===== src/rtl/rps_pkg.sv =====
// Shared encodings, FSM states and LFSR tap masks for the rock-paper-scissors match block.
package rps_pkg;

  localparam logic [1:0] MV_ROCK     = 2'b00;
  localparam logic [1:0] MV_PAPER    = 2'b01;
  localparam logic [1:0] MV_ILLEGAL  = 2'b10;
  localparam logic [1:0] MV_SCISSORS = 2'b11;

  localparam logic [1:0] RES_USER    = 2'b00;
  localparam logic [1:0] RES_DRAW    = 2'b01;
  localparam logic [1:0] RES_ILLEGAL = 2'b10;
  localparam logic [1:0] RES_CPU     = 2'b11;

  // Tap masks: bit i set means state bit i feeds the XOR (x^8+x^6+x^5+x^4+1, x^16+x^14+x^13+x^11+1)
  localparam logic [15:0] LFSR_TAPS_8  = 16'h00B8;
  localparam logic [15:0] LFSR_TAPS_16 = 16'hB400;

  typedef enum logic [1:0] {
    ST_IDLE  = 2'd0,
    ST_SCORE = 2'd1,
    ST_OVER  = 2'd2
  } state_e;

  function automatic logic [15:0] lfsr_taps(input int unsigned w);
    return (w == 16) ? LFSR_TAPS_16 : LFSR_TAPS_8;
  endfunction

  // The illegal code never becomes a computer move: try the next pair, then fall back to rock.
  function automatic logic [1:0] cpu_pick(input logic [3:0] bits);
    if (bits[1:0] != MV_ILLEGAL) return bits[1:0];
    if (bits[3:2] != MV_ILLEGAL) return bits[3:2];
    return MV_ROCK;
  endfunction

  function automatic logic [1:0] rps_judge(input logic [1:0] user, input logic [1:0] cpu);
    if (user == MV_ILLEGAL) return RES_ILLEGAL;
    if (user == cpu) return RES_DRAW;
    if ((user == MV_ROCK     && cpu == MV_SCISSORS) ||
        (user == MV_PAPER    && cpu == MV_ROCK)     ||
        (user == MV_SCISSORS && cpu == MV_PAPER))
      return RES_USER;
    return RES_CPU;
  endfunction

endpackage


===== src/rtl/lfsr_n.sv =====
// Free-running Fibonacci LFSR (8 or 16 bits); shifts toward the MSB with feedback into bit 0.
module lfsr_n
  import rps_pkg::*;
#(
  parameter int unsigned     W    = 8,
  parameter logic [W-1:0]    SEED = W'(8'hA5)
) (
  input  logic         clk,
  input  logic         reset,
  output logic [W-1:0] state_o
);

  localparam logic [W-1:0] TAPS     = W'(lfsr_taps(W));
  // An all-zero state would lock up the register.
  localparam logic [W-1:0] SEED_EFF = (SEED == '0) ? W'(1) : SEED;

  logic [W-1:0] lfsr_q;
  logic [W-1:0] lfsr_d;

  always_comb begin
    lfsr_d = {lfsr_q[W-2:0], ^(lfsr_q & TAPS)};
  end

  always_ff @(posedge clk) begin
    if (reset) lfsr_q <= SEED_EFF;
    else       lfsr_q <= lfsr_d;
  end

  assign state_o = lfsr_q;

endmodule


===== src/rtl/rps_match.sv =====
// Rock-paper-scissors match controller: accepts user moves, plays an LFSR opponent, keeps score.
//   state | meaning
//   IDLE  | waiting for a move or a new_match request
//   SCORE | result strobe cycle; scores update on exit
//   OVER  | match decided, moves ignored until new_match
module rps_match
  import rps_pkg::*;
#(
  parameter int unsigned          LFSR_W        = 8,
  parameter logic [LFSR_W-1:0]    SEED          = LFSR_W'(8'hA5),
  parameter int unsigned          ROUNDS_TO_WIN = 3,
  parameter int unsigned          SCORE_W       = 4
) (
  input  logic               clk,
  input  logic               reset,
  input  logic               move_valid,
  input  logic [1:0]         move,
  input  logic               new_match,
  output logic               move_ready,
  output logic               result_valid,
  output logic [1:0]         result,
  output logic [1:0]         cpu_move,
  output logic [SCORE_W-1:0] user_score,
  output logic [SCORE_W-1:0] cpu_score,
  output logic               match_over,
  output logic               match_winner
);

  localparam logic [SCORE_W-1:0] WIN_CNT = SCORE_W'(ROUNDS_TO_WIN);

  state_e             state_q;
  logic               rv_q;
  logic [1:0]         result_q;
  logic [1:0]         cpu_move_q;
  logic [SCORE_W-1:0] user_score_q;
  logic [SCORE_W-1:0] cpu_score_q;
  logic               over_q;
  logic               winner_q;

  logic [LFSR_W-1:0]  lfsr_state;
  logic               lfsr_unused;
  logic [1:0]         cpu_pick_d;
  logic [1:0]         judge_d;
  logic [SCORE_W-1:0] user_inc_d;
  logic [SCORE_W-1:0] cpu_inc_d;

  lfsr_n #(
    .W    (LFSR_W),
    .SEED (SEED)
  ) u_lfsr (
    .clk     (clk),
    .reset   (reset),
    .state_o (lfsr_state)
  );

  assign lfsr_unused = ^lfsr_state[LFSR_W-1:4];

  always_comb begin
    cpu_pick_d = cpu_pick(lfsr_state[3:0]);
    judge_d    = rps_judge(move, cpu_pick_d);
    user_inc_d = user_score_q + SCORE_W'(1);
    cpu_inc_d  = cpu_score_q + SCORE_W'(1);
  end

  always_ff @(posedge clk) begin
    if (reset) begin
      state_q      <= ST_IDLE;
      rv_q         <= 1'b0;
      result_q     <= '0;
      cpu_move_q   <= '0;
      user_score_q <= '0;
      cpu_score_q  <= '0;
      over_q       <= 1'b0;
      winner_q     <= 1'b0;
    end else begin
      rv_q <= 1'b0;
      unique case (state_q)
        ST_IDLE: begin
          if (new_match) begin
            user_score_q <= '0;
            cpu_score_q  <= '0;
            over_q       <= 1'b0;
            winner_q     <= 1'b0;
          end else if (move_valid) begin
            state_q    <= ST_SCORE;
            cpu_move_q <= cpu_pick_d;
            result_q   <= judge_d;
            rv_q       <= 1'b1;
          end
        end
        ST_SCORE: begin
          state_q <= ST_IDLE;
          if (result_q == RES_USER) begin
            user_score_q <= user_inc_d;
            if (user_inc_d == WIN_CNT) begin
              state_q  <= ST_OVER;
              over_q   <= 1'b1;
              winner_q <= 1'b0;
            end
          end else if (result_q == RES_CPU) begin
            cpu_score_q <= cpu_inc_d;
            if (cpu_inc_d == WIN_CNT) begin
              state_q  <= ST_OVER;
              over_q   <= 1'b1;
              winner_q <= 1'b1;
            end
          end
        end
        ST_OVER: begin
          if (new_match) begin
            state_q      <= ST_IDLE;
            user_score_q <= '0;
            cpu_score_q  <= '0;
            over_q       <= 1'b0;
            winner_q     <= 1'b0;
          end
        end
        default: state_q <= ST_IDLE;
      endcase
    end
  end

  assign move_ready   = (state_q == ST_IDLE) && !new_match && !reset;
  // Gated so a reset landing on the SCORE cycle suppresses the strobe already in flight.
  assign result_valid = rv_q && !reset;
  assign result       = result_q;
  assign cpu_move     = cpu_move_q;
  assign user_score   = user_score_q;
  assign cpu_score    = cpu_score_q;
  assign match_over   = over_q;
  assign match_winner = winner_q;

endmodule


===== config.mk =====
export PLATFORM = asap7
export DESIGN_NAME = rps_match
export DESIGN_NICKNAME = d
export VERILOG_FILES = /design/src/rtl/rps_pkg.sv /design/src/rtl/lfsr_n.sv /design/src/rtl/rps_match.sv
export SDC_FILE = /design/constraint.sdc
export NUM_CORES = 1
export LEC_CHECK = 0
export BUFFER_PORTS_ARGS = -buffer_cell BUFx2_ASAP7_75t_R
export CORE_MARGIN = 1
export CORE_UTILIZATION = 55
export CORNER = BC
export DETAILED_ROUTE_END_ITERATION = 10
export PLACE_DENSITY_LB_ADDON = 0.12
export SKIP_CTS_REPAIR_TIMING = 1
export SLEW_MARGIN = 10
export SYNTH_ARGS = -nofsm -noshare
export SYNTH_HDL_FRONTEND = slang
export SYNTH_SLANG_ARGS = --single-unit

===== constraint.sdc =====
# times in ps, capacitances in fF
create_clock -name clk -period 250 [get_ports clk]
set_input_delay 25 -clock clk [delete_from_list [all_inputs] [get_ports clk]]
set_output_delay 25 -clock clk [all_outputs]
set_load 2 [all_outputs]

# --- After elaboration in Yosys (flattened, before gate mapping) ---
# Cells that the tools add are included.
op_classes:
  addsub: 2
  n_bitwise: 2
  n_eq_ne: 23
  reduce_logical: 23
  n_mux: 43
ops:
  columns: ["op", "count"]
  rows:
  - ["$mux W2", 17]
  - ["$mux W1", 17]
  - ["$mux W4", 4]
  - ["$ne A2 B2 Y1 const B", 8]
  - ["$pmux W4 S2", 2]
  - ["$eq A2 B2 Y1 const B", 5]
  - ["$ne A3 B3 Y1 const B", 3]
  - ["$reduce_and A3 Y1", 3]
  - ["$add A4 B1 Y4 const B", 2]
  - ["$eq A4 B2 Y1 const B", 2]
  - ["$logic_not A2 Y1", 4]
  - ["$reduce_xor A8 Y1", 1]
  - ["$eq A2 B1 Y1 const B", 3]
  - ["$logic_and A1 B1 Y1", 6]
  - ["$pmux W2 S3", 1]
  - ["$reduce_and A5 Y1", 1]
  - ["$pmux W1 S2", 2]
  - ["$reduce_and A4 Y1", 1]
  - ["$reduce_or A3 Y1", 1]
  - ["$eq A2 B2 Y1", 1]
  - ["$logic_not A1 Y1", 2]
  - ["$logic_or A1 B1 Y1", 2]
  - ["$ne A2 B1 Y1 const B", 1]
  - ["$not A1 Y1", 2]
  - ["other kinds (2)", 2]
totals:
  elab_cells: 102
  ff_bits: 25
  in_bits: 6

# --- Logic depth before layout (Yosys ltp) ---
# Gate-level depths: netlist of the first run.
depth:
  word_depth: 15
  depth_mapped: 6

# --- Modules after synthesis ---
# A second synthesis of the first run with hierarchy kept.
hier_totals:
  hier_cells: 153
  area_unflattened_um2: 18.560
by_module_without_submodules:
  columns: ["module", "n_inst", "area_per_inst_um2", "seq_area_each_um2", "cells_each"]
  rows:
  - ["rps_match", 1, 14.041, 4.957, 118]
  - ["lfsr_n", 1, 4.520, 2.333, 35]

# --- Least setup slack after synthesis of the first run ---
# OpenSTA, ideal clock, no wires.
synth_timing:
  kind: "register -> register"
  from: "reg result_q[0] (netlist: result[0])"
  to: "reg winner_q (netlist: match_winner)"
  n_path_buf: 0
  slack_ps: 66.9
  stages_incl_launch_ff: 6
  period_less_slack_ps: 183.1
  arrival_time_ps: 169.2
  path_cell_list: "DFFHQNx1 > NAND2x2 > OR5x1 > AO32x2 > OR4x1 > AOI21x1"
synth_via:
  elab_chain_cells: 3
synth_rtl:
  columns: ["element", "line", "text"]
  rows:
  - ["start, declared", "rps_match.sv:33", "logic [1:0] result_q;"]
  - ["start signal, assigned", "rps_match.sv:87", "result_q <= judge_d;"]
  - ["$eq A2 B2 Y1 / $logic_not A2 Y1 (equally long branches)", "rps_match.sv:100, rps_match.sv:93", null]
  - ["$ne A3 B3 Y1 (no line) / $mux W1 (equally long branches)", null, null]
  - ["$reduce_and A5 Y1 (no line) / $pmux W1 S2 (equally long branches)", null, null]
  - ["end signal, assigned", "rps_match.sv:98", "winner_q <= 1'b0;"]
  - ["end signal, assigned", "rps_match.sv:105", "winner_q <= 1'b1;"]
  - ["end signal, assigned", "rps_match.sv:115", "winner_q <= 1'b0;"]
  - ["end, declared", "rps_match.sv:38", "logic winner_q;"]
# Several ways; a longest one is shown, not always the timed one.
# A chain may end at the register's enable or synchronous reset.

# --- Worst setup path after layout of the first run ---
layout_timing:
  from: "reg state_q[0]"
  to: "out move_ready"
layout_via:
  elab_chain_cells: 3
layout_rtl:
  columns: ["element", "line", "text"]
  rows:
  - ["start, declared", "rps_match.sv:31", "state_e state_q;"]
  - ["start signal, assigned", "rps_match.sv:67", "state_q <= ST_IDLE;"]
  - ["start signal, assigned", "rps_match.sv:85", "state_q <= ST_SCORE;"]
  - ["start signal, assigned", "rps_match.sv:92", "state_q <= ST_IDLE;"]
  - ["$logic_not A2 Y1", "rps_match.sv:123", "assign move_ready = (state_q == ST_IDLE) && !new_match && !reset;"]
  - ["$logic_and A1 B1 Y1 (2 in a row)", "rps_match.sv:123", null]
  - ["end, declared", "rps_match.sv:19", "output logic move_ready,"]
# No other way between the ends.

==> summary.txt, run 1 <==
Die
  • Ports: 22
  • Standard-cell rows: 20
  • Horiz. Die Dim: ~7.7 um
  • Core area: ~30 um^2
  • Die Span Y: 7.71 um
  • Die area: 59.4 um^2
  • Initial core utilization: 58.5%

Global route
  • GRT Total Usage: 6.37%
  • Residual overflow from global routing: 0
  • Vias in the first global route: roughly 1.2k
  • Largest net degree at the start of global routing: 17
  • First-pass GRT wire length: 489 um

Synthesis
  • Simple-gate area share of the yosys netlist: between 20% and 30%
  • Sequential fraction of the synthesis area: between 40% and 50%
  • XOR/XNOR Fraction of Synth Area: under 10%
  • Leading area contributor after synthesis: DFFHQNx1
  • Synthesis Warnings: 1
  • Adder-cell share of the synthesized area: 0%
  • Netlist Area Pre-Place: approximately 18 um^2
  • Ys flop type: DFFHQNx1
  • Cells after Synth: 142
  • Compound-Gate Fraction of Synth Area: roughly 20%
  • Synth cell types: 29
  • FFs w/ async S/R, synth: 0%
  • Syn Area/Cell: 0.126 um^2
  • Yosys top cell area share: 40.7%
  • Main combinational cell family by area after synthesis: simple AND/OR/NAND/NOR gates
  • Syn_nets: approximately 150
  • Top cells by area, synth: DFFHQNx1 41%, NAND2x1 5.9%, AOI21x1 5.2%
  • Flops & latches, synth: 25

Job
  • Max-Cap Viols: 0

Placed design
  • Port bufs: 21
  • Final GP Congestion: between 0.4 and 0.5
  • HPWL Detailed: 230 um
  • Post-DP Area: a little over 20 um^2

Worst setup path
  • Req. time, crit path: approximately 230 ps
  • WS Path Type: reg -> out
  • Crit path buffers/inverters: 1
  • Max stage delay cell, worst path: DFFHQNx1
  • Crit path arrival time: around 170 ps
  • Crit Path Max Fanout: 9
  • CP top delay family: flip-flops
  • Highest cell delay on the worst timing path: approximately 63 ps
  • Reg2reg start: result[0]
  • CP Launch Type: register
  • Critical Path, Cell by Cell: AND3x1, AND2x2, BUFx2
  • Crit end category: primary output
  • Crit path from: state_q[0]

STA
  • Relative slew slack: 77.7%
  • Final hold vios: 0
  • RSZ-0062 raised after global routing: false
  • Layout Skew: 3.77 ps
  • Period utilization: roughly 80%
  • Period minus WS final: slightly below 200 ps
  • Worst Tran Pin Value: ~70 ps
  • Fmax: between 5000 and 6000 MHz
  • Final TNS setup: 0 ps
  • # setup viols final: 0
  • Final Max Tran Viols: 0
  • Fin Hold WS: ~6.6 ps

Drt
  • WL final: between 200 and 300 um
  • Vias per inst: 6.04
  • Vias post-DR: 1233
  • First drt pass iteration count: 2
  • Detailed router's first-iteration violation count: 40
  • # DRC: 0
  • Detail Route Antenna Nets: 0
  • WL/cell: 1.45 um

Clock tree
  • CTS sink cnt: 25
  • CTS tree: done
  • H-tree depth: 1
  • TritonCTS Buffers: 3
  • Skew-Pair Late Insertion Delay: around 38 ps
  • Max clock buf depth: 2
  • CTS root buf: BUFx2
  • Clock transition at path regs: about 33 ps

Final layout
  • Final non-filler cell area: 21.0 um^2
  • Layout area overhead: 17.4%
  • Final #Nets: approximately 170
  • ANT cells: 0
  • Fill cells: about 170
  • Share of cells above drive strength 1: 33.5%
  • Final Core Density: just under 70%

Status
  • Outcome: completed

Power
  • PwrDens: roughly 16000 nW/um^2
  • LEAKAGE: 0.0129 uW
  • Peak VDD IR: between 0.009 and 0.01 V

Worst hold path
  • Worst hold start: new_match
  • Class of the worst hold path: in -> reg
## sequential cells by signal, summed over array words and instances (netlist names)
| register | count |
|---|---|
| rv_q | 1 |
| cpu_move | 2 |
| match_winner | 1 |
| match_over | 1 |
| user_score | 4 |
| state_q | 2 |
| result | 2 |
| u_lfsr.state_o | 8 |
| cpu_score | 4 |
## per-stage QoR
step	total power [uW]	worst slack (ps)	instances
after global placement	225	65.3	199
final	339	55.6	204
after global routing	347	50.7	204
after floorplan	217	66.9	142
after detailed placement	226	62.0	199
after CTS	339	56.0	203
## cells in the mapped netlist (2+ instances only)
library cell   n
AND2x2         8
DFFHQNx1      25
OR2x2          2
AO32x2         2
INVx1         17
XOR2x2         2
INVx2          4
OR4x1          5
AO21x1         7
BUFx2          3
OR3x1         10
OA21x2         4
AND3x1         6
AOI21x1        8
NAND2x1       12
NOR2x1         9
OA211x2        3
OAI21x1        4
## power breakdown
part | total (uW) | switching (uW) | internal (uW)
Clock | 119 | 49.2 | 69.8
Sequential | 167 | 8.52 | 159
Combinational | 52.9 | 26.4 | 26.4
Total | 339 | 84.2 | 255
## final timing paths
path / to / slack [ps] / cells past startpoint
max: move_ready / 56 / 3
max reg2reg: match_winner / 56 / 5
min reg2reg: u_lfsr.state_o[7] / 33 / 1
min: state_q[1] / 7 / 3
## layer usage
layer	global-route usage [%]	vias to the layer above	wire length (um)
M1	-	524	-
M2	13.1	647	109
M3	13.1	46	154
M4	2.45	16	21
M5	2.43	0	9
M6	0	0	0
M7	0	-	0
## logic make-up after synthesis
logic type | after synthesis
buffers and inverters | 25
XOR/XNOR | 3
AND/OR/NAND/NOR | 57
flip-flops | 25
AO/OA/AOI/OAI | 32
## tightest hold or removal path: stages
cell     delay, ps
BUFx2           13
OR3x1           13
AOI21x1          7
## layout make-up
cell class,instances,area (um^2),share of cell area [%]
clock buffers,4,0.656,3.12
flip-flops and latches,25,7.29,34.7
inverters,21,0.977,4.64
repair buffers,22,1.60,7.62
multi-input cells,92,9.35,44.4
well taps,40,1.17,5.54
## layout by cell type, fill, tap and decap left out, types with 2 or more instances in the layout
master    netlist  routed
BUFx2           3      25
DFFHQNx1       25      25
INVx1          17      17
NAND2x1        12      12
OR3x1          10      10
NOR2x1          9       9
AND2x2          8       8
AOI21x1         8       8
AO21x1          7       7
AND3x1          6       6
OR4x1           5       5
INVx2           4       4
OA21x2          4       4
OAI21x1         4       4
OA211x2         3       3
OR2x2           2       2
XOR2x2          2       2
AO32x2          2       2
(Power assumes the default switching activity.)
==> run 2, diff against run 1 <==
- ABC_AREA: unset -> 1
- clock period: 250 -> 190 ps (I/O delays scaled with it)
==> run 2 against run 1 <==
Count of clock-buffer cells in the layout stayed put; worst setup slack worse by 41 ps; largest cell class unchanged; die area is 8.9% higher; final area is 11% higher.
==> summary.txt, run 2 <==
Worst setup path
  • Crit Path Max Fanout: 5 (was 9)
  • WS Path Type: reg -> out (unchanged)
  • Reg2reg start: result[1] (was result[0])
  • Crit path arrival time: 156 ps (was 169 ps)
  • Crit end category: primary output (unchanged)
  • R2r setup slk: 27 ps (was 56 ps)
  • CP Launch Type: register (unchanged)
  • Highest cell delay on the worst timing path: 57 ps (was 63 ps)
  • Reg2reg end: user_score[2] (was match_winner)
  • Critical Path, Cell by Cell: AND2x2, AND3x1, BUFx2 (was AND3x1, AND2x2, BUFx2)
  • Req. time, crit path: 171 ps (was 225 ps)
  • FF-to-FF path depth: 7 (was 5)
  • Max stage delay cell, worst path: DFFHQNx1 (unchanged)

Die
  • Die Span Y: 8.04 um (was 7.71 um)
  • Core area: 35.6 um^2 (was 30.6 um^2)
  • Horiz. Die Dim: 8.04 um (was 7.71 um)
  • Initial core utilization: 56.4% (was 58.5%)
  • Standard-cell rows: 22 (was 20)
  • Die area: 64.7 um^2 (was 59.4 um^2)
  • Ports: 22 (unchanged)

STA
  • Layout Skew: 3.30 ps (was 3.77 ps)
  • Worst Tran Pin Value: 97.2 ps (was 71.4 ps)
  • Relative slew slack: 69.6% (was 77.7%)
  • # setup viols final: 0 (unchanged)
  • Final hold vios: 0 (unchanged)
  • Final TNS setup: 0 ps (unchanged)
  • RSZ-0062 raised after global routing: false (unchanged)
  • Fin Hold WS: 6.97 ps (was 6.58 ps)
  • Fmax: 5700 MHz
  • Period minus WS final: ~180 ps
  • Final Max Tran Viols: 0 (unchanged)
  • Period utilization: slightly above 90%

Clock tree
  • Clock transition at path regs: 33 ps (about the same)
  • Max clock buf depth: 2 (unchanged)
  • CTS root buf: BUFx2 (unchanged)
  • CTS sink cnt: 25 (unchanged)
  • Skew-Pair Late Insertion Delay: 38 ps (about the same)
  • CTS tree: done (unchanged)
  • H-tree depth: 1 (unchanged)
  • TritonCTS Buffers: 3 (unchanged)

Synthesis
  • Synth cell types: 26 (was 29)
  • Synthesis Warnings: 1 (unchanged)
  • Leading area contributor after synthesis: DFFHQNx1 (unchanged)
  • Sequential fraction of the synthesis area: 36.3% (was 40.7%)
  • Syn Area/Cell: 0.128 um^2 (was 0.126 um^2)
  • Cells after Synth: 157 (was 142)
  • Top-count cell post-synth: DFFHQNx1 (unchanged)
  • Yosys top cell area share: 36.3% (was 40.7%)
  • Flops & latches, synth: 25 (unchanged)
  • Netlist Area Pre-Place: 20.1 um^2 (was 17.9 um^2)
  • FFs w/ async S/R, synth: 0% (unchanged)
  • Top post-synthesis cells by count: 25 x DFFHQNx1, 20 x INVx1, 19 x NAND2x1 (was 25 x DFFHQNx1, 17 x INVx1, 12 x NAND2x1)
  • Ys flop type: DFFHQNx1 (unchanged)
  • Top cells by area, synth: DFFHQNx1 36%, NAND2x1 8.3%, NOR2x1 7.8% (was DFFHQNx1 41%, NAND2x1 5.9%, AOI21x1 5.2%)
  • Syn_nets: 163 (was 148)

Placed design
  • HPWL Detailed: 237 um (was 230 um)
  • Port bufs: 21 (unchanged)
  • Final GP Congestion: 0.487 (was 0.497)

Final layout
  • Layout area overhead: 16.0% (was 17.4%)
  • Final #Nets: 188 (was 171)
  • Share of cells above drive strength 1: 36.5% (was 33.5%)
  • ANT cells: 0 (unchanged)
  • Max reg flops: 8 (unchanged)
  • Leading cell type in the layout, fill and taps excluded: DFFHQNx1
  • Most frequent cells in the layout: 25 x DFFHQNx1, 24 x BUFx2, 20 x INVx1 (was 25 x BUFx2, 25 x DFFHQNx1, 17 x INVx1)

Global route
  • GRT Total Usage: 6.00% (was 6.37%)
  • Largest net degree at the start of global routing: 15 (was 17)
  • First-pass GRT wire length: 507 um (was 489 um)
  • Vias in the first global route: 1207 (was 1211)
  • Residual overflow from global routing: 0 (unchanged)

Power
  • LEAKAGE: 0.0142 uW (was 0.0129 uW)
  • PwrDens: 17900 nW/um^2 (was 16100 nW/um^2)
  • Peak VDD IR: 0.00548 V (was 0.00905 V)
  • Sw power: 121 uW (was 84.2 uW)
  • Switching portion of total power: 29.0% (was 24.8%)
  • Seq pwr share: 52.6% (was 49.3%)
  • Logic pwr share: 18.4% (was 15.6%)
  • Cell internal pwr: 296 uW (was 255 uW)
  • Clock network power share: 29.0% (was 35.1%)

Worst hold path
  • Class of the worst hold path: in -> reg (unchanged)
  • Hold path cells: 3 (unchanged)
  • Worst hold start: move_valid (was new_match)
  • Hold EP: rv_q (was state_q[1])

Drt
  • Detailed router's first-iteration violation count: 5 (was 40)
  • WL final: 297 um (was 295 um)
  • Detail Route Antenna Nets: 0 (unchanged)
  • Vias per inst: 5.61 (was 6.04)
  • WL/cell: 1.32 um (was 1.45 um)
  • # DRC: 0 (unchanged)
  • First drt pass iteration count: 2 (unchanged)
  • Vias post-DR: 1263 (was 1233)

Status
  • Outcome: completed (unchanged)

Job
  • Max-Cap Viols: 0 (unchanged)
-- run 2: cell count changes in the layout (fill, tap and decap cells not counted), sizes merged, moves of 2 or more --
cell and delta:
NAND2 +10, OR2 -2, INV +8, NOR2 +15, OR4 -5, NAND3 +4, OA211 -3, AND2 -3
AO32 -3, AOI21 +4, OA21 +4, OR3 -9
-- run 2: worst max path at each step --
stage | startpoint | cells past startpoint | slack [ps] | endpoint
floorplan | result[1] | 7 | 34 | user_score[2]
global placement | result[1] | 7 | 30 | user_score[2]
detailed placement | result[1] | 7 | 28 | user_score[2]
CTS | state_q[0] | 3 | 13 | move_ready
global route | state_q[0] | 3 | 8 | move_ready
finish | state_q[0] | 3 | 15 | move_ready
-- run 2: power by group through the flow --
| stage | Combinational (uW) | Clock, uW | Sequential (uW) |
|---|---|---|---|
| floorplan | 64.4 | 0 | 225 |
| global placement | 76.4 | 0 | 226 |
| detailed placement | 77.2 | 0 | 226 |
| CTS | 77.4 | 122 | 219 |
| global route | 80.5 | 127 | 220 |
| finish | 76.8 | 121 | 219 |
-- run 2: worst max-delay path: cells and delay by family (launching register included) --
kind / cells / cell delay, ps
buf+inv: 1 / 16
flops: 1 / 57
simple gates: 2 / 45
-- run 2: routing by layer --
metal	GRT usage [%]	routed length, um
M2	13.3	123
M4	2.20	21
M3	11.4	140
M7	0	0
M5	2.58	11
M6	0	0
-- run 2: per-stage QoR --
step | utilization [%] | power, uW | instance area [um^2] | cells | setup slack, ps
global route | 65.4 | 427 | 23.3 | 225 | 8.47
finish | 65.4 | 416 | 23.3 | 225 | 14.6
global placement | 64.1 | 302 | 22.8 | 221 | 30.5
floorplan | - | 290 | 20.1 | 157 | 34.2
CTS | 65.4 | 418 | 23.3 | 225 | 13.3
detailed placement | 64.1 | 304 | 22.8 | 221 | 28.4
-- run 2: cell type report --
class / count / area [um^2]
Sequential cell: 25 / 7.29
Tap cell: 44 / 1.28
Clock buffer: 4 / 0.452
Inverter: 29 / 1.50
Timing Repair Buffer: 22 / 1.62
Multi-Input combinational cell: 101 / 11.1
Fill cell: 203 / 12.3
-- run 2: cells by family after synthesis --
group                     after synthesis  synth area share [%]
DFF                                    25                  36.3
AOI/OAI and AO/OA                      34                  18.5
and+or+nand+nor                        63                  33.8
buffers and inverters                  31                  8.21
xor gates and xnor gates                4                  3.20
==> run 3, diff against run 2 <==
- CAP_MARGIN: unset -> 10
- SETUP_SLACK_MARGIN: unset -> 50.0
==> run 3 against run 2 <==
Fmax up 7.1%; largest power group unchanged; critical path depth unchanged; via count rose by 7.8%; total power is 14% higher; sequential share of layout area shrank 3.6 points; worst setup slack improved by 12 ps.
==> summary.txt, run 3 (synthesized netlist as in run 2, its figures left out) <==
Global route
  • Largest net degree at the start of global routing: 16 (was 15)
  • GRT Total Usage: 6.06% (was 6.00%)
  • Residual overflow from global routing: 0 (unchanged)
  • Vias in the first global route: 1227 (was 1207)
  • First-pass GRT wire length: 516 um (was 507 um)

Power
  • Cell internal pwr: 347 uW (was 296 uW)
  • Peak VDD IR: 0.00682 V (was 0.00548 V)
  • PwrDens: 17800 nW/um^2 (was 17900 nW/um^2)
  • Clock network power share: 33.3% (was 29.0%)
  • Seq pwr share: 46.1% (was 52.6%)
  • Logic pwr share: 20.6% (was 18.4%)
  • Switching portion of total power: 27.2% (was 29.0%)
  • LEAKAGE: 0.0191 uW (was 0.0142 uW)
  • Sw power: 129 uW (was 121 uW)

Drt
  • WL final: 321 um (was 297 um)
  • # DRC: 0 (unchanged)
  • Detailed router's first-iteration violation count: 4 (was 5)
  • WL/cell: 1.28 um (was 1.32 um)
  • Highest metal used: M5 (unchanged)
  • Routed M3 length: 160 um (was 140 um)
  • Vias per inst: 5.42 (was 5.61)
  • Vias post-DR: 1361 (was 1263)
  • M4 Wirelength: 20 um (was 21 um)
  • First drt pass iteration count: 2 (unchanged)
  • Detail Route Antenna Nets: 0 (unchanged)
  • WL M2: 131 um (was 123 um)

Worst hold path
  • Hold EP: cpu_move[1] (was rv_q)
  • Hold path cells: 4 (was 3)
  • Class of the worst hold path: in -> reg (unchanged)
  • Worst hold start: move_valid (unchanged)

STA
  • Worst Tran Pin Value: 95.1 ps (was 97.2 ps)
  • Final TNS setup: 0 ps (unchanged)
  • Relative slew slack: 70.3% (was 69.6%)
  • # setup viols final: 0 (unchanged)
  • Period utilization: 86.2% (was 92.3%)
  • Period minus WS final: 164 ps (was 175 ps)
  • Fmax: 6110 MHz (was 5700 MHz)
  • Final hold vios: 0 (unchanged)
  • RSZ-0062 raised after global routing: true (was false)
  • Final Max Tran Viols: 0 (unchanged)
  • Layout Skew: 3.78 ps (was 3.30 ps)

Worst setup path
  • Crit path arrival time: 145 ps (was 156 ps)
  • Reg2reg start: state_q[1] (was result[1])
  • Crit Path Max Fanout: 3 (was 5)
  • CP Launch Type: register (unchanged)
  • R2r setup slk: 29 ps (was 27 ps)
  • Crit end category: primary output (unchanged)
  • FF-to-FF path depth: 6 (was 7)
  • WS Path Type: reg -> out (unchanged)
  • Req. time, crit path: 171 ps (about the same)
  • Reg2reg end: cpu_move[0] (was user_score[2])

Die
  • Horiz. Die Dim: 8.04 um (unchanged)
  • Die area: 64.7 um^2 (unchanged)
  • Ports: 22 (unchanged)
  • Standard-cell rows: 22 (unchanged)
  • Core area: 35.6 um^2 (unchanged)
  • Die Span Y: 8.04 um (unchanged)
  • Initial core utilization: 56.4% (unchanged)

Final layout
  • ANT cells: 0 (unchanged)
  • Leading cell type in the layout, fill and taps excluded: BUFx3 (was DFFHQNx1)
  • Final Core Density: 75.1% (was 65.4%)
  • Most frequent cells in the layout: 22 x BUFx3, 20 x BUFx2, 18 x NOR2x1, 18 x NAND2x1, 17 x DFFHQNx1 (was 25 x DFFHQNx1, 24 x BUFx2, 20 x INVx1)
  • Area of the multi-input gates: 11.3 um^2 (was 11.1 um^2)
  • Max reg flops: 8 (unchanged)
  • Layout area overhead: 33.2% (was 16.0%)
  • Final #Nets: 214 (was 188)
  • Seq. cell area: 7.41 um^2 (was 7.29 um^2)
  • Fill cells: 180 (was 203)
  • Share of cells above drive strength 1: 51.7% (was 36.5%)

Clock tree
  • Max clock buf depth: 2 (unchanged)
  • TritonCTS Buffers: 3 (unchanged)
  • H-tree depth: 1 (unchanged)
  • CTS sink cnt: 25 (unchanged)
  • Skew-Pair Late Insertion Delay: 39 ps (was 38 ps)
  • CTS root buf: BUFx2 (unchanged)
  • CTS tree: done (unchanged)
  • Clock transition at path regs: 34 ps (was 33 ps)

Placed design
  • Port bufs: 21 (unchanged)
  • HPWL Detailed: 239 um (was 237 um)
  • Final GP Congestion: 0.484 (was 0.487)

Job
  • Max-Cap Viols: 0 (unchanged)

Status
  • Outcome: completed (unchanged)
## run 3: cell types whose count changed in the layout (fill, tap and decap cells not counted), sizes merged
cell,delta
BUF,+26
## run 3: power groups by stage
| stage | Sequential [uW] | Combinational (uW) | Clock [uW] |
|---|---|---|---|
| after floorplan | 226 | 64.4 | 0 |
| after global placement | 226 | 76.2 | 0 |
| after detailed placement | 227 | 77.5 | 0 |
| after CTS | 219 | 77.9 | 161 |
| after global routing | 220 | 102 | 166 |
| final | 219 | 98.1 | 159 |
## run 3: layout make-up
| cell class | count | share of cell area (%) |
|---|---|---|
| repair buffers | 48 | 16.7 |
| inverters | 29 | 5.94 |
| multi-input cells | 101 | 42.4 |
| flip-flops and latches | 25 | 27.7 |
| well taps | 44 | 4.80 |
| clock buffers | 4 | 2.45 |
## run 3: metal layers
metal  vias up  track usage (%)
M1         586                -
M2         717             13.4
M3          43             12.1
M4          15             2.01
M5           0             2.05
M6           0                0
M7           -                0
## run 3: stage by stage
step | instances | power [uW] | worst slack, ps | cell area (um^2) | hold WS (ps)
3_3_place_gp | 221 | 303 | 32.3 | 22.9 | 31.4
4_1_cts | 225 | 458 | 16.8 | 23.5 | 5.67
6_report | 251 | 476 | 26.2 | 26.7 | 4.77
3_5_place_dp | 221 | 304 | 30.5 | 22.9 | 31.6
5_1_grt | 251 | 489 | 21.6 | 26.7 | 4.75
2_1_floorplan | 157 | 290 | 35.6 | 20.1 | 15.4
## run 3: worst max path at each step
stage,from,end,slack [ps],cells after the start
2_1_floorplan,result[1],user_score[2],36,7
3_3_place_gp,result[1],user_score[2],32,7
3_5_place_dp,result[1],user_score[2],30,7
4_1_cts,state_q[0],move_ready,17,3
5_1_grt,state_q[1],move_ready,22,3
6_report,state_q[1],move_ready,26,3
## run 3: worst max-delay path, stage by stage, from the launching register on
cell      delay, ps
DFFHQNx2         55
AND2x4           18
AND3x1           17
BUFx2            16
